[config.mk]
export PLATFORM = ihp-sg13g2
export DESIGN_NAME = prm_edge_scan
export DESIGN_NICKNAME = d
export VERILOG_FILES = /design/src/rtl/prm_scan_pkg.sv /design/src/rtl/prm_scan_pack.sv /design/src/rtl/prm_edge_scan.sv
export SDC_FILE = /design/constraint.sdc
export NUM_CORES = 1
export LEC_CHECK = 0
export BUFFER_PORTS_ARGS = -buffer_cell sg13g2_buf_1
export CORE_ASPECT_RATIO = 1.2
export CORE_MARGIN = 24
export CORE_UTILIZATION = 50
export DETAILED_ROUTE_END_ITERATION = 8
export PLACE_DENSITY_LB_ADDON = 0.08
export SLEW_MARGIN = 20
export SYNTH_ARGS = -nofsm -noshare
export SYNTH_HDL_FRONTEND = slang
export SYNTH_HIERARCHICAL = 1
export SYNTH_SLANG_ARGS = --single-unit
[constraint.sdc]
create_clock -name CLK -period 2.17 [get_ports CLK]
set_input_delay 0.1085 -clock CLK [delete_from_list [all_inputs] [get_ports CLK]]
set_output_delay 0.1085 -clock CLK [all_outputs]
set_load 0.01 [all_outputs]
[src/rtl/prm_scan_pkg.sv]
// rtl/prm_scan_pkg.sv - shared defaults and types for the PRM edge scanner
package prm_scan_pkg;
    localparam int QW_DEF     = 15;
    localparam int WORD_W_DEF = 32;

    typedef enum logic [1:0] {IDLE, ISSUE, DRAIN, FLUSH} scan_state_t;
    typedef logic [14:0] query_t;
endpackage

[src/rtl/prm_scan_pack.sv]
// rtl/prm_scan_pack.sv - result accumulator, output word register and valid/ready handshake
module prm_scan_pack
    import prm_scan_pkg::*;
#(
    parameter int WORD_W = WORD_W_DEF
) (
    input  logic                          CLK,
    input  logic                          RST_n,
    input  logic                          bit_vld,
    input  logic                          bit_val,
    input  logic                          last_bit,
    input  logic                          out_ready,
    output logic [WORD_W-1:0]             out_data,
    output logic                          out_valid,
    output logic                          out_last,
    output logic [$clog2(WORD_W+1)-1:0]   out_nbits,
    output logic [$clog2(WORD_W+1)-1:0]   acc_cnt,
    output logic                          last_xfer
);
    localparam int NB_W = $clog2(WORD_W + 1);

    logic [WORD_W-1:0] r_acc;
    logic [NB_W-1:0]   r_cnt;
    logic              r_pend;
    logic              r_pend_last;
    logic [WORD_W-1:0] r_out_data;
    logic [NB_W-1:0]   r_out_nbits;
    logic              r_out_valid;
    logic              r_out_last;

    logic              w_out_free;
    logic [WORD_W-1:0] w_base_acc;
    logic [NB_W-1:0]   w_base_cnt;
    logic [WORD_W-1:0] w_mrg_acc;
    logic [NB_W-1:0]   w_mrg_cnt;
    logic              w_mrg_done;

    assign w_out_free = !r_out_valid || out_ready;

    // A pending complete word leaves this cycle only when the output register frees up,
    // so the incoming bit starts a fresh accumulator in that case.
    always_comb begin
        w_base_acc = r_pend ? '0 : r_acc;
        w_base_cnt = r_pend ? '0 : r_cnt;
        w_mrg_acc  = w_base_acc;
        w_mrg_cnt  = w_base_cnt;
        if (bit_vld) begin
            w_mrg_acc = w_base_acc | (WORD_W'(bit_val) << w_base_cnt);
            w_mrg_cnt = w_base_cnt + 1'b1;
        end
        w_mrg_done = bit_vld && ((w_mrg_cnt == NB_W'(WORD_W)) || last_bit);
    end

    always_ff @(posedge CLK or negedge RST_n) begin
        if (!RST_n) begin
            r_acc       <= '0;
            r_cnt       <= '0;
            r_pend      <= 1'b0;
            r_pend_last <= 1'b0;
            r_out_data  <= '0;
            r_out_nbits <= '0;
            r_out_valid <= 1'b0;
            r_out_last  <= 1'b0;
        end else if (r_pend && w_out_free) begin
            r_out_data  <= r_acc;
            r_out_nbits <= r_cnt;
            r_out_last  <= r_pend_last;
            r_out_valid <= 1'b1;
            r_acc       <= w_mrg_acc;
            r_cnt       <= w_mrg_cnt;
            r_pend      <= w_mrg_done;
            r_pend_last <= bit_vld && last_bit;
        end else if (!r_pend && w_mrg_done && w_out_free) begin
            r_out_data  <= w_mrg_acc;
            r_out_nbits <= w_mrg_cnt;
            r_out_last  <= last_bit;
            r_out_valid <= 1'b1;
            r_acc       <= '0;
            r_cnt       <= '0;
            r_pend      <= 1'b0;
            r_pend_last <= 1'b0;
        end else begin
            if (out_ready)
                r_out_valid <= 1'b0;
            if (!r_pend) begin
                r_acc       <= w_mrg_acc;
                r_cnt       <= w_mrg_cnt;
                r_pend      <= w_mrg_done;
                r_pend_last <= bit_vld && last_bit;
            end
        end
    end

    assign out_data  = r_out_data;
    assign out_nbits = r_out_nbits;
    assign out_valid = r_out_valid;
    assign out_last  = r_out_last;
    assign acc_cnt   = r_cnt;
    assign last_xfer = r_out_valid && out_ready && r_out_last;
endmodule

[src/rtl/prm_edge_scan.sv]
// rtl/prm_edge_scan.sv - sweeps query codes into a PRM checker and streams packed results; PRM_EDGE_SCAN_HITCNT_EN adds hit statistics
module prm_edge_scan
    import prm_scan_pkg::*;
#(
    parameter int QW      = QW_DEF,
    parameter int WORD_W  = WORD_W_DEF,
    parameter int CHK_LAT = 1
) (
    input  logic                          CLK,
    input  logic                          RST_n,
    input  logic                          start,
    input  logic [QW-1:0]                 start_idx,
    input  logic [QW-1:0]                 end_idx,
    output logic                          busy,
    output logic                          done,
    output logic [QW-1:0]                 chk_query,
    input  logic                          chk_mask,
    output logic [WORD_W-1:0]             out_data,
    output logic                          out_valid,
    input  logic                          out_ready,
    output logic                          out_last,
    output logic [$clog2(WORD_W+1)-1:0]   out_nbits
`ifdef PRM_EDGE_SCAN_HITCNT_EN
    ,
    output logic [QW:0]                   hit_cnt,
    output logic [QW-1:0]                 first_hit,
    output logic                          first_hit_vld
`endif
);
    localparam int NB_W = $clog2(WORD_W + 1);
    localparam int CW   = $clog2(WORD_W + CHK_LAT + 2);

    scan_state_t       r_state;
    logic [QW:0]       r_cur;
    logic [QW-1:0]     r_hi;
    logic [QW-1:0]     r_query;
    logic              r_busy;
    logic              r_done;
    logic [CHK_LAT:0]  r_dly_vld;
    logic [CHK_LAT:0]  r_dly_last;

    logic              w_swap;
    logic [QW-1:0]     w_lo;
    logic [QW-1:0]     w_hi;
    logic [NB_W-1:0]   w_acc_cnt;
    logic [CW-1:0]     w_sum;
    logic              w_stall;
    logic              w_issue;
    logic              w_last_xfer;
    logic              w_bit_vld;

    assign w_swap    = end_idx < start_idx;
    assign w_lo      = w_swap ? end_idx : start_idx;
    assign w_hi      = w_swap ? start_idx : end_idx;
    assign w_bit_vld = r_dly_vld[CHK_LAT];

    // Stage 0 is valid while its query sits on chk_query; the result is sampled at stage CHK_LAT.
    always_comb begin
        w_sum = CW'(w_acc_cnt);
        for (int i = 0; i <= CHK_LAT; i++)
            w_sum = w_sum + CW'(r_dly_vld[i]);
    end

    assign w_stall = out_valid && !out_ready && (w_sum >= CW'(WORD_W));
    assign w_issue = (r_state == ISSUE) && !w_stall;

    always_ff @(posedge CLK or negedge RST_n) begin
        if (!RST_n) begin
            r_state    <= IDLE;
            r_cur      <= '0;
            r_hi       <= '0;
            r_query    <= '0;
            r_busy     <= 1'b0;
            r_done     <= 1'b0;
            r_dly_vld  <= '0;
            r_dly_last <= '0;
        end else begin
            r_done        <= 1'b0;
            r_dly_vld[0]  <= w_issue;
            r_dly_last[0] <= w_issue && (r_cur == {1'b0, r_hi});
            for (int i = 1; i <= CHK_LAT; i++) begin
                r_dly_vld[i]  <= r_dly_vld[i-1];
                r_dly_last[i] <= r_dly_last[i-1];
            end
            case (r_state)
                IDLE: begin
                    if (start) begin
                        r_cur   <= {1'b0, w_lo};
                        r_hi    <= w_hi;
                        r_busy  <= 1'b1;
                        r_state <= ISSUE;
                    end
                end
                ISSUE: begin
                    if (w_issue) begin
                        r_query <= r_cur[QW-1:0];
                        r_cur   <= r_cur + 1'b1;
                        if (r_cur == {1'b0, r_hi})
                            r_state <= DRAIN;
                    end
                end
                DRAIN, FLUSH: begin
                    if (w_last_xfer) begin
                        r_done  <= 1'b1;
                        r_busy  <= 1'b0;
                        r_state <= IDLE;
                    end else if (r_state == DRAIN && r_dly_vld == '0) begin
                        r_state <= FLUSH;
                    end
                end
                default: r_state <= IDLE;
            endcase
        end
    end

    prm_scan_pack #(
        .WORD_W (WORD_W)
    ) u_pack (
        .CLK       (CLK),
        .RST_n     (RST_n),
        .bit_vld   (w_bit_vld),
        .bit_val   (chk_mask),
        .last_bit  (r_dly_last[CHK_LAT]),
        .out_ready (out_ready),
        .out_data  (out_data),
        .out_valid (out_valid),
        .out_last  (out_last),
        .out_nbits (out_nbits),
        .acc_cnt   (w_acc_cnt),
        .last_xfer (w_last_xfer)
    );

`ifdef PRM_EDGE_SCAN_HITCNT_EN
    logic [QW:0]   r_hit_cnt;
    logic [QW-1:0] r_first_hit;
    logic          r_first_vld;
    logic [QW-1:0] r_smp_idx;

    // Results arrive in ascending query order, so the first hit is the lowest code.
    always_ff @(posedge CLK or negedge RST_n) begin
        if (!RST_n) begin
            r_hit_cnt   <= '0;
            r_first_hit <= '0;
            r_first_vld <= 1'b0;
            r_smp_idx   <= '0;
        end else if (r_state == IDLE && start) begin
            r_hit_cnt   <= '0;
            r_first_vld <= 1'b0;
            r_smp_idx   <= w_lo;
        end else if (w_bit_vld) begin
            r_smp_idx <= r_smp_idx + 1'b1;
            if (chk_mask) begin
                r_hit_cnt <= r_hit_cnt + 1'b1;
                if (!r_first_vld) begin
                    r_first_vld <= 1'b1;
                    r_first_hit <= r_smp_idx;
                end
            end
        end
    end

    assign hit_cnt       = r_hit_cnt;
    assign first_hit     = r_first_hit;
    assign first_hit_vld = r_first_vld;
`endif

    assign busy      = r_busy;
    assign done      = r_done;
    assign chk_query = r_query;
endmodule

Yosys cells after proc, flatten, opt, wreduce, memory -nomap -nowiden
Cells that the tools add are included.
Word-level totals
  register bits: 134
Operators by class
  magnitude comparators: 2
  bitwise logic cells: 1
  add/sub/neg operators: 4
  muxes and demuxes: 41
  reduce and logical (&&, ||, !) cells: 30
  shift operators: 1
  eq/ne operators: 11
Operator list (number)
  $mux 32: 7
  $mux 6: 7
  $mux 16: 2
  $or 32x32->32: 1
  $pmux 16 s2: 1
  $shl 1x6->32: 1
  $mux 15: 2
  $add 16x1->16 const B: 1
  $eq 16x15->1: 1
  $lt 15x15->1: 1
  $mux 1: 15
  $add 6x1->6: 2
  $logic_and 1x1->1: 12
  $mux 2: 5
  $add 6x1->6 const B: 1
  $eq 6x6->1 const B: 1
  $ge 6x6->1 const B: 1
  $pmux 2 s3: 1
  $reduce_and 3->1: 2
  $reduce_bool 2->1: 3
  $eq 2x2->1 const B: 2
  $logic_not 1->1: 4
  $logic_not 2->1: 2
  $ne 2x1->1 const B: 2
  10 further kinds: 13

Longest topological paths before layout
Gate-level depths: netlist of run 1.
  depth after elaboration: 10
  mapped depth: 9
  gate-level depth less buffers: 7

Modules after synthesis
The synthesis of run 1 kept the hierarchy.
By module, submodules not included
  prm_scan_pack: cells an instance 403, sequential area each 3919.1 um^2, times used 1, area each 6848.2 um^2
  prm_edge_scan: cells an instance 341, sequential area each 2645.4 um^2, times used 1, area each 5735.3 um^2

Worst setup path after synthesis of run 1
Ideal clock, no wire load.
  path kind: register to register
  from: register r_cur[0]
  to: register r_cur[13]
  stages on the path, launching flop included: 9
  slack: 0.812 ns
  arrival: 1.235 ns
  setup time: 0.123 ns
  path buffers: 1
  cell sequence: dfrbpq_1 -> and3_1 -> buf_1 -> nand4_1 -> nor3_2 -> nand2_1 -> nor2_1 -> mux2_1 -> a21oi_1
Between the ends
  word-level cells in the longest chain between the ends: 3
RTL lines
  start: declaration: line prm_edge_scan.sv:34  | logic [QW:0] r_cur;
  start signal: assignment: line prm_edge_scan.sv:88  | r_cur <= {1'b0, w_lo};
  start signal: assignment: line prm_edge_scan.sv:97  | r_cur <= r_cur + 1'b1;
  $add 16x1->16: line prm_edge_scan.sv:97
  $mux 16: line prm_edge_scan.sv:95  | if (w_issue) begin
  $pmux 16 s2: line prm_edge_scan.sv:85  | case (r_state)
Every way passes these cells. The select of a mux whose other input is x is not followed.
A chain may end at the register's enable or synchronous reset.

Worst setup path in the final report of run 1
  from: register u_pack.r_cnt[4] (netlist: u_pack/acc_cnt[4])
  to: register r_query[5] (netlist: chk_query[5])
Between the ends
  word-level cells in the longest chain between the ends: 7
RTL lines
  start: declaration: line prm_scan_pack.sv:23  | logic [NB_W-1:0] r_cnt;
  start signal: assignment: line prm_scan_pack.sv:70  | r_cnt <= w_mrg_cnt;
  start signal: assignment: line prm_scan_pack.sv:87  | r_cnt <= w_mrg_cnt;
  $add 6x1->6 (2 in a row): line prm_edge_scan.sv:61  | w_sum = w_sum + CW'(r_dly_vld[i]);
  $ge 6x6->1: line prm_edge_scan.sv:64  | assign w_stall = out_valid && !out_ready && (w_sum >= CW'(WORD_W));
  $logic_and 1x1->1: line prm_edge_scan.sv:64
  $logic_not 1->1: line prm_edge_scan.sv:65  | assign w_issue = (r_state == ISSUE) && !w_stall;
  $logic_and 1x1->1: line prm_edge_scan.sv:65
  $reduce_and 2->1 (no line)
  end signal: assignment: line prm_edge_scan.sv:96  | r_query <= r_cur[QW-1:0];
  end: declaration: line prm_edge_scan.sv:36  | logic [QW-1:0] r_query;
Every way passes these cells.

==> flow_summary.ini, run 1 <==
[critical_path]
setup.worst_path.end = chk_query[5]$_DFFE_PN0P_
critPathTopFamily = buffers and inverters
critPathCaptureType = flop
reg2regPathDepth = 7
path_max_fanout = 8
worstPathArrival_ps = 1980
cp.depth = 7
crit_type = reg2reg
critPathLaunch = u_pack/acc_cnt[4]$_DFFE_PN0P_
critPathRequiredTime_ps = 2410
cp_slowest_cell = o21ai_1
r2r_slack_ps = 430
startpoint_type = flop
worstReg2RegEnd = chk_query[5]$_DFFE_PN0P_
regToRegStartpoint = u_pack/acc_cnt[4]$_DFFE_PN0P_
slowest_delay_ps = 340
path_buf_inv = 2
path_cells = nand4_1 > nor3_1 > xnor2_1 > o21ai_1 > buf_1 > buf_8 > mux2_1

[floorplanning]
pin_count = 92
start_util_pct = 51.21
tap_cells = 0
die_h_um = 221.8
die_x_um = 192.8
coreArea_um2 = 24580
die_area_um2 = 42770
rows = 45

[clock_network]
hold_buffers = 0
ctsResizeCount = 0
cts_buffers = 49
cts_tree = done
clkSinkCount = 134
cts_setup_buffers = 0
clk_pin_slew_worst_paths_ps = 30
cts_max_path_buffers = 3
clk_latency_ps = 360
cts-root-buf = buf_8
h-tree-depth = 5

[detailed_routing]
drt_iter0_drc = 359
vias = 6048
firstDrtPassIters = 4
wl_metal4_um = 851
wl_per_cell_um = 27.73
drc = 0
viasPerCell = 6.482
routed_wl_um = 25870
routedLengthmetal2_um = 14480
top_layer = Metal4
route.metal3.wl_um = 10540
antenna_left = 0

[finish]
nets = 964
area_delta_synth_final_pct = 18.87
n_fill_cell = 1318
final_common_cell = buf_1
fin_area_um2 = 14960
drive_gt1_share_pct = 6.538
num_antenna_cells = 0
final_cells = 933
most-common-layout-cells = buf_1 (168), dfrbpq_1 (134), nand2_1 (112)

[global_routing]
grt_pass1_wl_um = 40430
antenna_found_initial = 0
grt_max_degree = 17
first_global_vias = 6014
overflow = 0
grt_use_total_pct = 8.225

[timing]
rsz0062_at_grt = no
final.period_utilization_pct = 80.29
drv_fanout = 1
clock-skew-final_ps = 6.518
setup_viol_count_final = 0
fmax_ghz = 0.5740
worst_pin_slew_ps = 482.9
setup_slack_ps = 427.7
layout_min_cycle_time_ps = 1742
final_hold_viol_count = 0
setup-tns-final_ps = 0
finalMaxSlewViolations = 0
slew_headroom_pct = 80.74

[logic_synthesis]
synth_warnings = 4
synth_area_per_cell_um2 = 16.91
synthDistinctLibCells = 34
syn-num-nets = 779
syn_inst = 744
ys_seq_area_share_pct = 52.17
ys_seq_elements = 134
synth_area_um2 = 12580
synth_ff_type = dfrbpq_1

[run_status]
status = finished, violations left
violations = fanout limit

[place]
hpwl_um = 20170
place.gp.congestion = 0.5233
placed_cell_area_um2 = 13420
port_buffers = 91
post-place-ws_ps = 395.8
placedCellCount = 878

[pwr]
p_leak_nw = 690.7
ir_worst_vdd_mv = 4.917
powerDensity_nw_per_um2 = 704.9

[job]
maxCapViolations = 0

[min_path]
hp-start = start_idx[14]
hold_class = in2reg
-- synthesized netlist by cell type (2+ instances only) --
cell type,instances,area share [%]
dfrbpq_1,134,52
nand2_1,112,6.5
o21ai_1,111,8.0
inv_1,45,1.9
mux2_1,44,6.3
nor2_1,39,2.2
a22oi_1,31,2.7
a21oi_1,26,1.9
nand2b_1,25,1.8
buf_1,23,1.3
xor2_1,17,2.0
a221oi_1,16,1.8
and2_1,13,0.94
nor3_1,13,0.94
nor2b_1,12,0.87
nor4_1,10,0.87
nand3_1,9,0.65
buf_2,8,0.58
nand4_1,8,0.69
xnor2_1,7,0.81
buf_8,6,1.1
nand3b_1,6,0.61
or2_1,6,0.43
a21o_1,5,0.50
and3_1,4,0.40
nor4_2,3,0.52
or4_1,3,0.35
or3_1,2,0.20
-- cell families (layout without fill, tap and decap cells) --
group | after synthesis | after routing | synth area share, %
xor gates and xnor gates | 24 | 24 | 2.768
and+or+nand+nor | 269 | 269 | 18.37
muxes | 44 | 44 | 6.344
DFF | 134 | 134 | 52.17
AOI/OAI and AO/OA | 189 | 189 | 14.90
buffers and inverters | 84 | 273 | 5.450
-- tightest hold or removal path: stages --
cell	delay, ps
buf_1	100
o21ai_1	100
o21ai_1	40
-- how the worst min path moves through the flow --
stage,end,slack (ps),cells after the start
floorplan,r_dly_last[1]$_DFF_PN0_,180,0
global placement,r_dly_last[1]$_DFF_PN0_,200,0
detailed placement,r_dly_last[1]$_DFF_PN0_,200,0
CTS,r_hi[14]$_DFFE_PN0P_,10,3
global route,r_hi[14]$_DFFE_PN0P_,20,3
finish,r_hi[14]$_DFFE_PN0P_,30,3
-- layer usage --
metal	global-route usage (%)	vias to the layer above
Metal5	0	-
Metal4	0.08370	0
Metal3	11.74	154
Metal2	22.26	2816
Metal1	-	3078
-- layout make-up --
type / instances / area (um^2) / area share (%)
clock buffers: 49 / 1504 / 10.05
clock inverters: 6 / 32.66 / 0.2183
flip-flops and latches: 134 / 6565 / 43.88
multi-input cells: 526 / 5334 / 35.66
repair buffers: 173 / 1279 / 8.551
inverters: 45 / 244.9 / 1.637
-- through the flow --
step                      total power, mW  util [%]  hold WS, ps
final                               10.54     60.87        27.50
after global routing                11.07     60.87        16.10
after global placement              7.441     54.62        203.2
after CTS                           10.60     60.87        14.19
after floorplan                     6.623         -        183.6
after detailed placement            7.501     54.62        201.1
-- where the power goes --
group,switching (mW),internal (mW),total [mW]
Clock,0.885,2.19,3.07
Sequential,0.446,4.67,5.12
Combinational,1.39,0.962,2.36
Total,2.72,7.82,10.5
-- registers in the layout (all words and copies together) (netlist names), 6 cells and up --
signal            cells
u_pack/out_nbits      6
u_pack/r_acc         32
u_pack/acc_cnt        6
r_hi                 15
chk_query            15
r_cur                16
u_pack/out_data      32
Power figures use the tool's default switching activity.
==> run 2: changes to the inputs <==
==> constraint.sdc (replaced) <==
create_clock -name CLK -period 1.4 [get_ports CLK]
set_input_delay 0.07 -clock CLK [delete_from_list [all_inputs] [get_ports CLK]]
set_output_delay 0.07 -clock CLK [all_outputs]
set_load 0.01 [all_outputs]
==> flow_summary.ini, run 2 (synthesized netlist as in run 1, its figures left out) <==
[floorplanning]
die_x_um = 192.8
start_util_pct = 51.21
die_h_um = 221.8
tap_cells = 0
coreArea_um2 = 24580
die_area_um2 = 42770
pin_count = 92
rows = 45

[timing]
setup-tns-final_ps = 0
layout_min_cycle_time_ps = 1383
final_hold_viol_count = 0
worst_pin_slew_ps = 346.6
setup_slack_ps = 17.34
clock-skew-final_ps = 20.64
drv_fanout = 1
rsz0062_at_grt = yes
final.period_utilization_pct = 98.76
finalMaxSlewViolations = 0
fmax_ghz = 0.7232
setup_viol_count_final = 0
hold-worst-slack_ps = 15.12
slew_headroom_pct = 86.18

[pwr]
p_leak_nw = 653.0
sequentialPowerShare_pct = 46.5
p_sw_mw = 4.340
ir_worst_vdd_mv = 11.12
powerDensity_nw_per_um2 = 1050
combPwrFrac_pct = 25.0
swShare_pct = 25.85
clockPowerShare_pct = 28.5
p_int_mw = 12.45

[detailed_routing]
drt_iter0_drc = 392
vias = 6301
wl_per_cell_um = 26.53
firstDrtPassIters = 7
antenna_left = 0
routed_wl_um = 26850
drc = 0
viasPerCell = 6.226

[critical_path]
startpoint_type = input port
path_buf_inv = 4
critPathTopFamily = buffers and inverters
path_cells = buf_1 > nand2b_1 > nand4_1 > nor4_2 > and2_1 > a221oi_1 > buf_1 > buf_2 > mux2_1 > o21ai_1 > dlygate4sd3_1
critPathCaptureType = flop
critPathLaunch = start_idx[9]
slowest_delay_ps = 370
cp_slowest_cell = dlygate4sd3_1
worstPathArrival_ps = 1640
path_max_fanout = 5
critPathRequiredTime_ps = 1660
regToRegStartpoint = r_dly_vld[1]$_DFF_PN0_
path_common_cell = buf_1
crit_type = in2reg

[min_path]
hold_class = in2reg
hp-start = end_idx[3]

[place]
post-place-ws_ps = -92.49
place.gp.congestion = 0.5332
port_buffers = 91
hpwl_um = 20960

[global_routing]
grt_pass1_wl_um = 41650
grt_use_total_pct = 8.428
overflow = 0
first_global_vias = 6345
antenna_found_initial = 0
grt_max_degree = 17

[finish]
most-common-layout-cells = buf_1 (191), dfrbpq_1 (133), o21ai_1 (111), nand2_1 (111), inv_1 (51)
drive_gt1_share_pct = 11.26
num_antenna_cells = 0
nets = 1043
area_delta_synth_final_pct = 27.03
final_common_cell = buf_1

[clock_network]
cts_tree = done
cts-root-buf = buf_8
clkSinkCount = 134
clk_latency_ps = 370
cts_max_path_buffers = 3
h-tree-depth = 5
clk_pin_slew_worst_paths_ps = 30
cts_buffers = 49

[run_status]
status = finished, violations left
violations = fanout limit

[job]
maxCapViolations = 0
[run 2: cell count changes in the layout (fill, tap and decap cells not counted), sizes merged]
cell	before	now
buf	222	290
dlygate4sd3	0	11
[run 2: cell type report]
cell class / instances / area, um^2
Fill cell: 1228 / 8589
Clock inverter: 6 / 32.66
Clock buffer: 49 / 1504
Sequential cell: 134 / 6566
Inverter: 45 / 244.9
Multi-Input combinational cell: 526 / 5371
Timing Repair Buffer: 252 / 2268
[run 2: power by group through the flow]
stage | Combinational [mW] | Clock, mW | Sequential [mW]
5_1_grt | 4.62 | 5.01 | 7.93
2_1_floorplan | 2.38 | 0 | 7.89
3_5_place_dp | 4.07 | 0 | 7.86
4_1_cts | 4.14 | 4.82 | 7.82
6_report | 4.19 | 4.79 | 7.81
3_3_place_gp | 4.01 | 0 | 7.81
[run 2: what timing repair did]
item	in CTS	in global routing
setup buffers	0	5
hold buffers	10	1
hold endpoints to repair	8	1
setup endpoints to repair	4	66
gates resized for setup	1	19
pin swaps	0	12
[run 2: path summary, 6_finish.rpt]
path	endpoint	slack, ps	cells past startpoint
worst max-delay path	r_hi[8]$_DFFE_PN0P_	20	11
max in group asynchronous	u_pack/out_data[18]$_DFFE_PN0P_	860	3
worst min register to register	r_dly_last[1]$_DFF_PN0_	190	0
worst min-delay path	r_cur[3]$_DFFE_PN0P_	20	4
min in group asynchronous	u_pack/acc_cnt[0]$_DFFE_PN0P_	190	2
worst max register to register	u_pack/out_data[28]$_DFFE_PN0P_	40	7
[run 2: per-layer routing]
metal,share of wire (%),wire (um),global-route usage (%),up-vias
Metal1,-,-,-,3231
Metal2,57,15220,23.20,2881
Metal3,39,10500,11.62,189
Metal4,4.2,1132,0.2197,0
Metal5,0,0,0,-
[run 2: tightest hold or removal path, cell delays in order]
cell and delay, ps:
buf_1 60, inv_1 50, mux2_1 100, a221oi_1 60
[run 2: metrics by stage]
step | util [%] | power (mW) | instances | cell area, um^2
floorplan | - | 10.27 | 744 | 12580
global placement | 57.55 | 11.82 | 941 | 14140
detailed placement | 57.55 | 11.93 | 941 | 14140
CTS | 64.48 | 16.78 | 1006 | 15850
global route | 65.05 | 17.56 | 1012 | 15990
finish | 65.05 | 16.79 | 1012 | 15990
==> run 3: changes to the inputs <==
--- a/config.mk
+++ b/config.mk
@@ -6,7 +6,7 @@
 export NUM_CORES = 1
 export LEC_CHECK = 0
 export BUFFER_PORTS_ARGS = -buffer_cell sg13g2_buf_1
-export CORE_ASPECT_RATIO = 1.2
+export CORE_ASPECT_RATIO = 0.75
 export CORE_MARGIN = 24
 export CORE_UTILIZATION = 50
 export DETAILED_ROUTE_END_ITERATION = 8
==> flow_summary.ini, run 3 (synthesized netlist as in run 1, its figures left out) <==
[timing]
worst_pin_slew_ps = 313.5
clock-skew-final_ps = 6.408
setup_slack_ps = -2.986
finalMaxSlewViolations = 0
hold-worst-slack_ps = 19.88
slew_headroom_pct = 87.50
layout_min_cycle_time_ps = 1403
setup-tns-final_ps = -2.986
final.period_utilization_pct = 100.2
rsz0062_at_grt = yes
final_hold_viol_count = 0
drv_fanout = 1
setup_viol_count_final = 1
fmax_ghz = 0.7128

[detailed_routing]
wl_per_cell_um = 28.90
firstDrtPassIters = 5
drt_iter0_drc = 354
vias = 6466
antenna_left = 0
viasPerCell = 6.290
routed_wl_um = 29710
drc = 0

[critical_path]
slowest_delay_ps = 190
path_max_fanout = 7
worstPathArrival_ps = 1630
critPathCaptureType = flop
reg2regPathDepth = 9
cp_slowest_cell = nand4_1
path_cells = nand4_1 > nor3_2 > xnor2_1 > o21ai_1 > buf_8 > nand2_2 > buf_4 > a21oi_1 > a221oi_1
critPathTopFamily = simple AND/OR/NAND/NOR gates
path_buf_inv = 2
crit_type = reg2reg
startpoint_type = flop
cp.depth = 9
critPathRequiredTime_ps = 1630

[floorplanning]
coreArea_um2 = 24200
pin_count = 92
die_x_um = 231.2
start_util_pct = 52.01
die_area_um2 = 42860
die_h_um = 185.4
tap_cells = 0
rows = 35

[pwr]
p_sw_mw = 4.618
p_leak_nw = 620.1
clockPowerShare_pct = 28.1
combPwrFrac_pct = 26.2
p_int_mw = 12.57
swShare_pct = 26.86
powerDensity_nw_per_um2 = 1069
sequentialPowerShare_pct = 45.6
ir_worst_vdd_mv = 18.78

[global_routing]
overflow = 0
grt_pass1_wl_um = 46600
grt_max_degree = 17
grt_use_total_pct = 9.266
antenna_found_initial = 0
first_global_vias = 6907

[clock_network]
clk_pin_slew_worst_paths_ps = 30
cts_buffers = 49
cts-root-buf = buf_8
cts_max_path_buffers = 3
clk_latency_ps = 370
h-tree-depth = 5
cts_tree = done
clkSinkCount = 134

[place]
place.gp.congestion = 0.5055
port_buffers = 91
hpwl_um = 23030

[finish]
nets = 1059
final_common_cell = buf_1
num_antenna_cells = 0
drive_gt1_share_pct = 11.19
most-common-layout-cells = buf_1 (222), dfrbpq_1 (131), o21ai_1 (111)
area_delta_synth_final_pct = 27.78

[min_path]
hold_class = in2reg
hold_depth = 4

[job]
maxCapViolations = 0

[run_status]
violations = fanout limit, setup timing
status = finished, violations left
==> run 3: metal layers <==
metal   track usage (%)  vias to the layer above  wire, um
Metal5                0                        -         3
Metal4           0.2385                        2       873
Metal3            16.73                      169     15120
Metal2            20.50                     3026     13710
Metal1                -                     3269         -
==> run 3: power groups by stage <==
stage          combinational [mW]  sequential (mW)  clock [mW]
2_1_floorplan                2.38             7.89           0
3_3_place_gp                 4.11             7.83           0
3_5_place_dp                 4.18             7.87           0
4_1_cts                      4.25             7.84        4.85
5_1_grt                      4.99             7.97        5.05
6_report                     4.51             7.85        4.84
==> run 3: metrics by stage <==
stage	area [um^2]	cells	utilization, %	worst slack, ps	power (mW)
floorplan	12580	744	-	42.22	10.27
global route	16080	1028	66.46	-92.82	18.01
global placement	14240	958	58.84	-88.87	11.93
finish	16080	1028	66.46	-2.986	17.19
detailed placement	14240	958	58.84	-206.8	12.06
CTS	15820	1015	65.37	3.218	16.93
==> run 3: area by class of cell <==
cell class                 count  area, um^2
multi-input combinational    526        5383
timing repair buffer         268        2341
sequential                   134        6570
clock buffer                  49        1504
inverter                      45       250.4
clock inverter                 6       32.66
fill                        1211        8114
==> run 3: final timing paths <==
check | from | to | slack, ps
worst max-delay path | u_pack/acc_cnt[2]$_DFFE_PN0P_ | r_cur[9]$_DFFE_PN0P_ | -3
worst min-delay path | end_idx[2] | r_hi[2]$_DFFE_PN0P_ | 20
worst max register to register | u_pack/acc_cnt[2]$_DFFE_PN0P_ | r_cur[9]$_DFFE_PN0P_ | -3
worst min register to register | r_dly_last[0]$_DFF_PN0_ | r_dly_last[1]$_DFF_PN0_ | 200
max in group asynchronous | RST_n | chk_query[3]$_DFFE_PN0P_ | 840
min in group asynchronous | RST_n | u_pack/out_data[14]$_DFFE_PN0P_ | 160
==> run 3: tightest hold or removal path, cell delays in order <==
cell	delay [ps]
buf_1	60
inv_1	60
mux2_1	110
o21ai_1	50
==> run 3: repair_timing <==
action,4_1_cts,5_1_grt
hold endpoints to repair,1,0
endpoints found under the setup margin,35,90
setup buffers,1,13
hold buffers,1,0
pin swaps,4,11
gates resized for setup,5,33
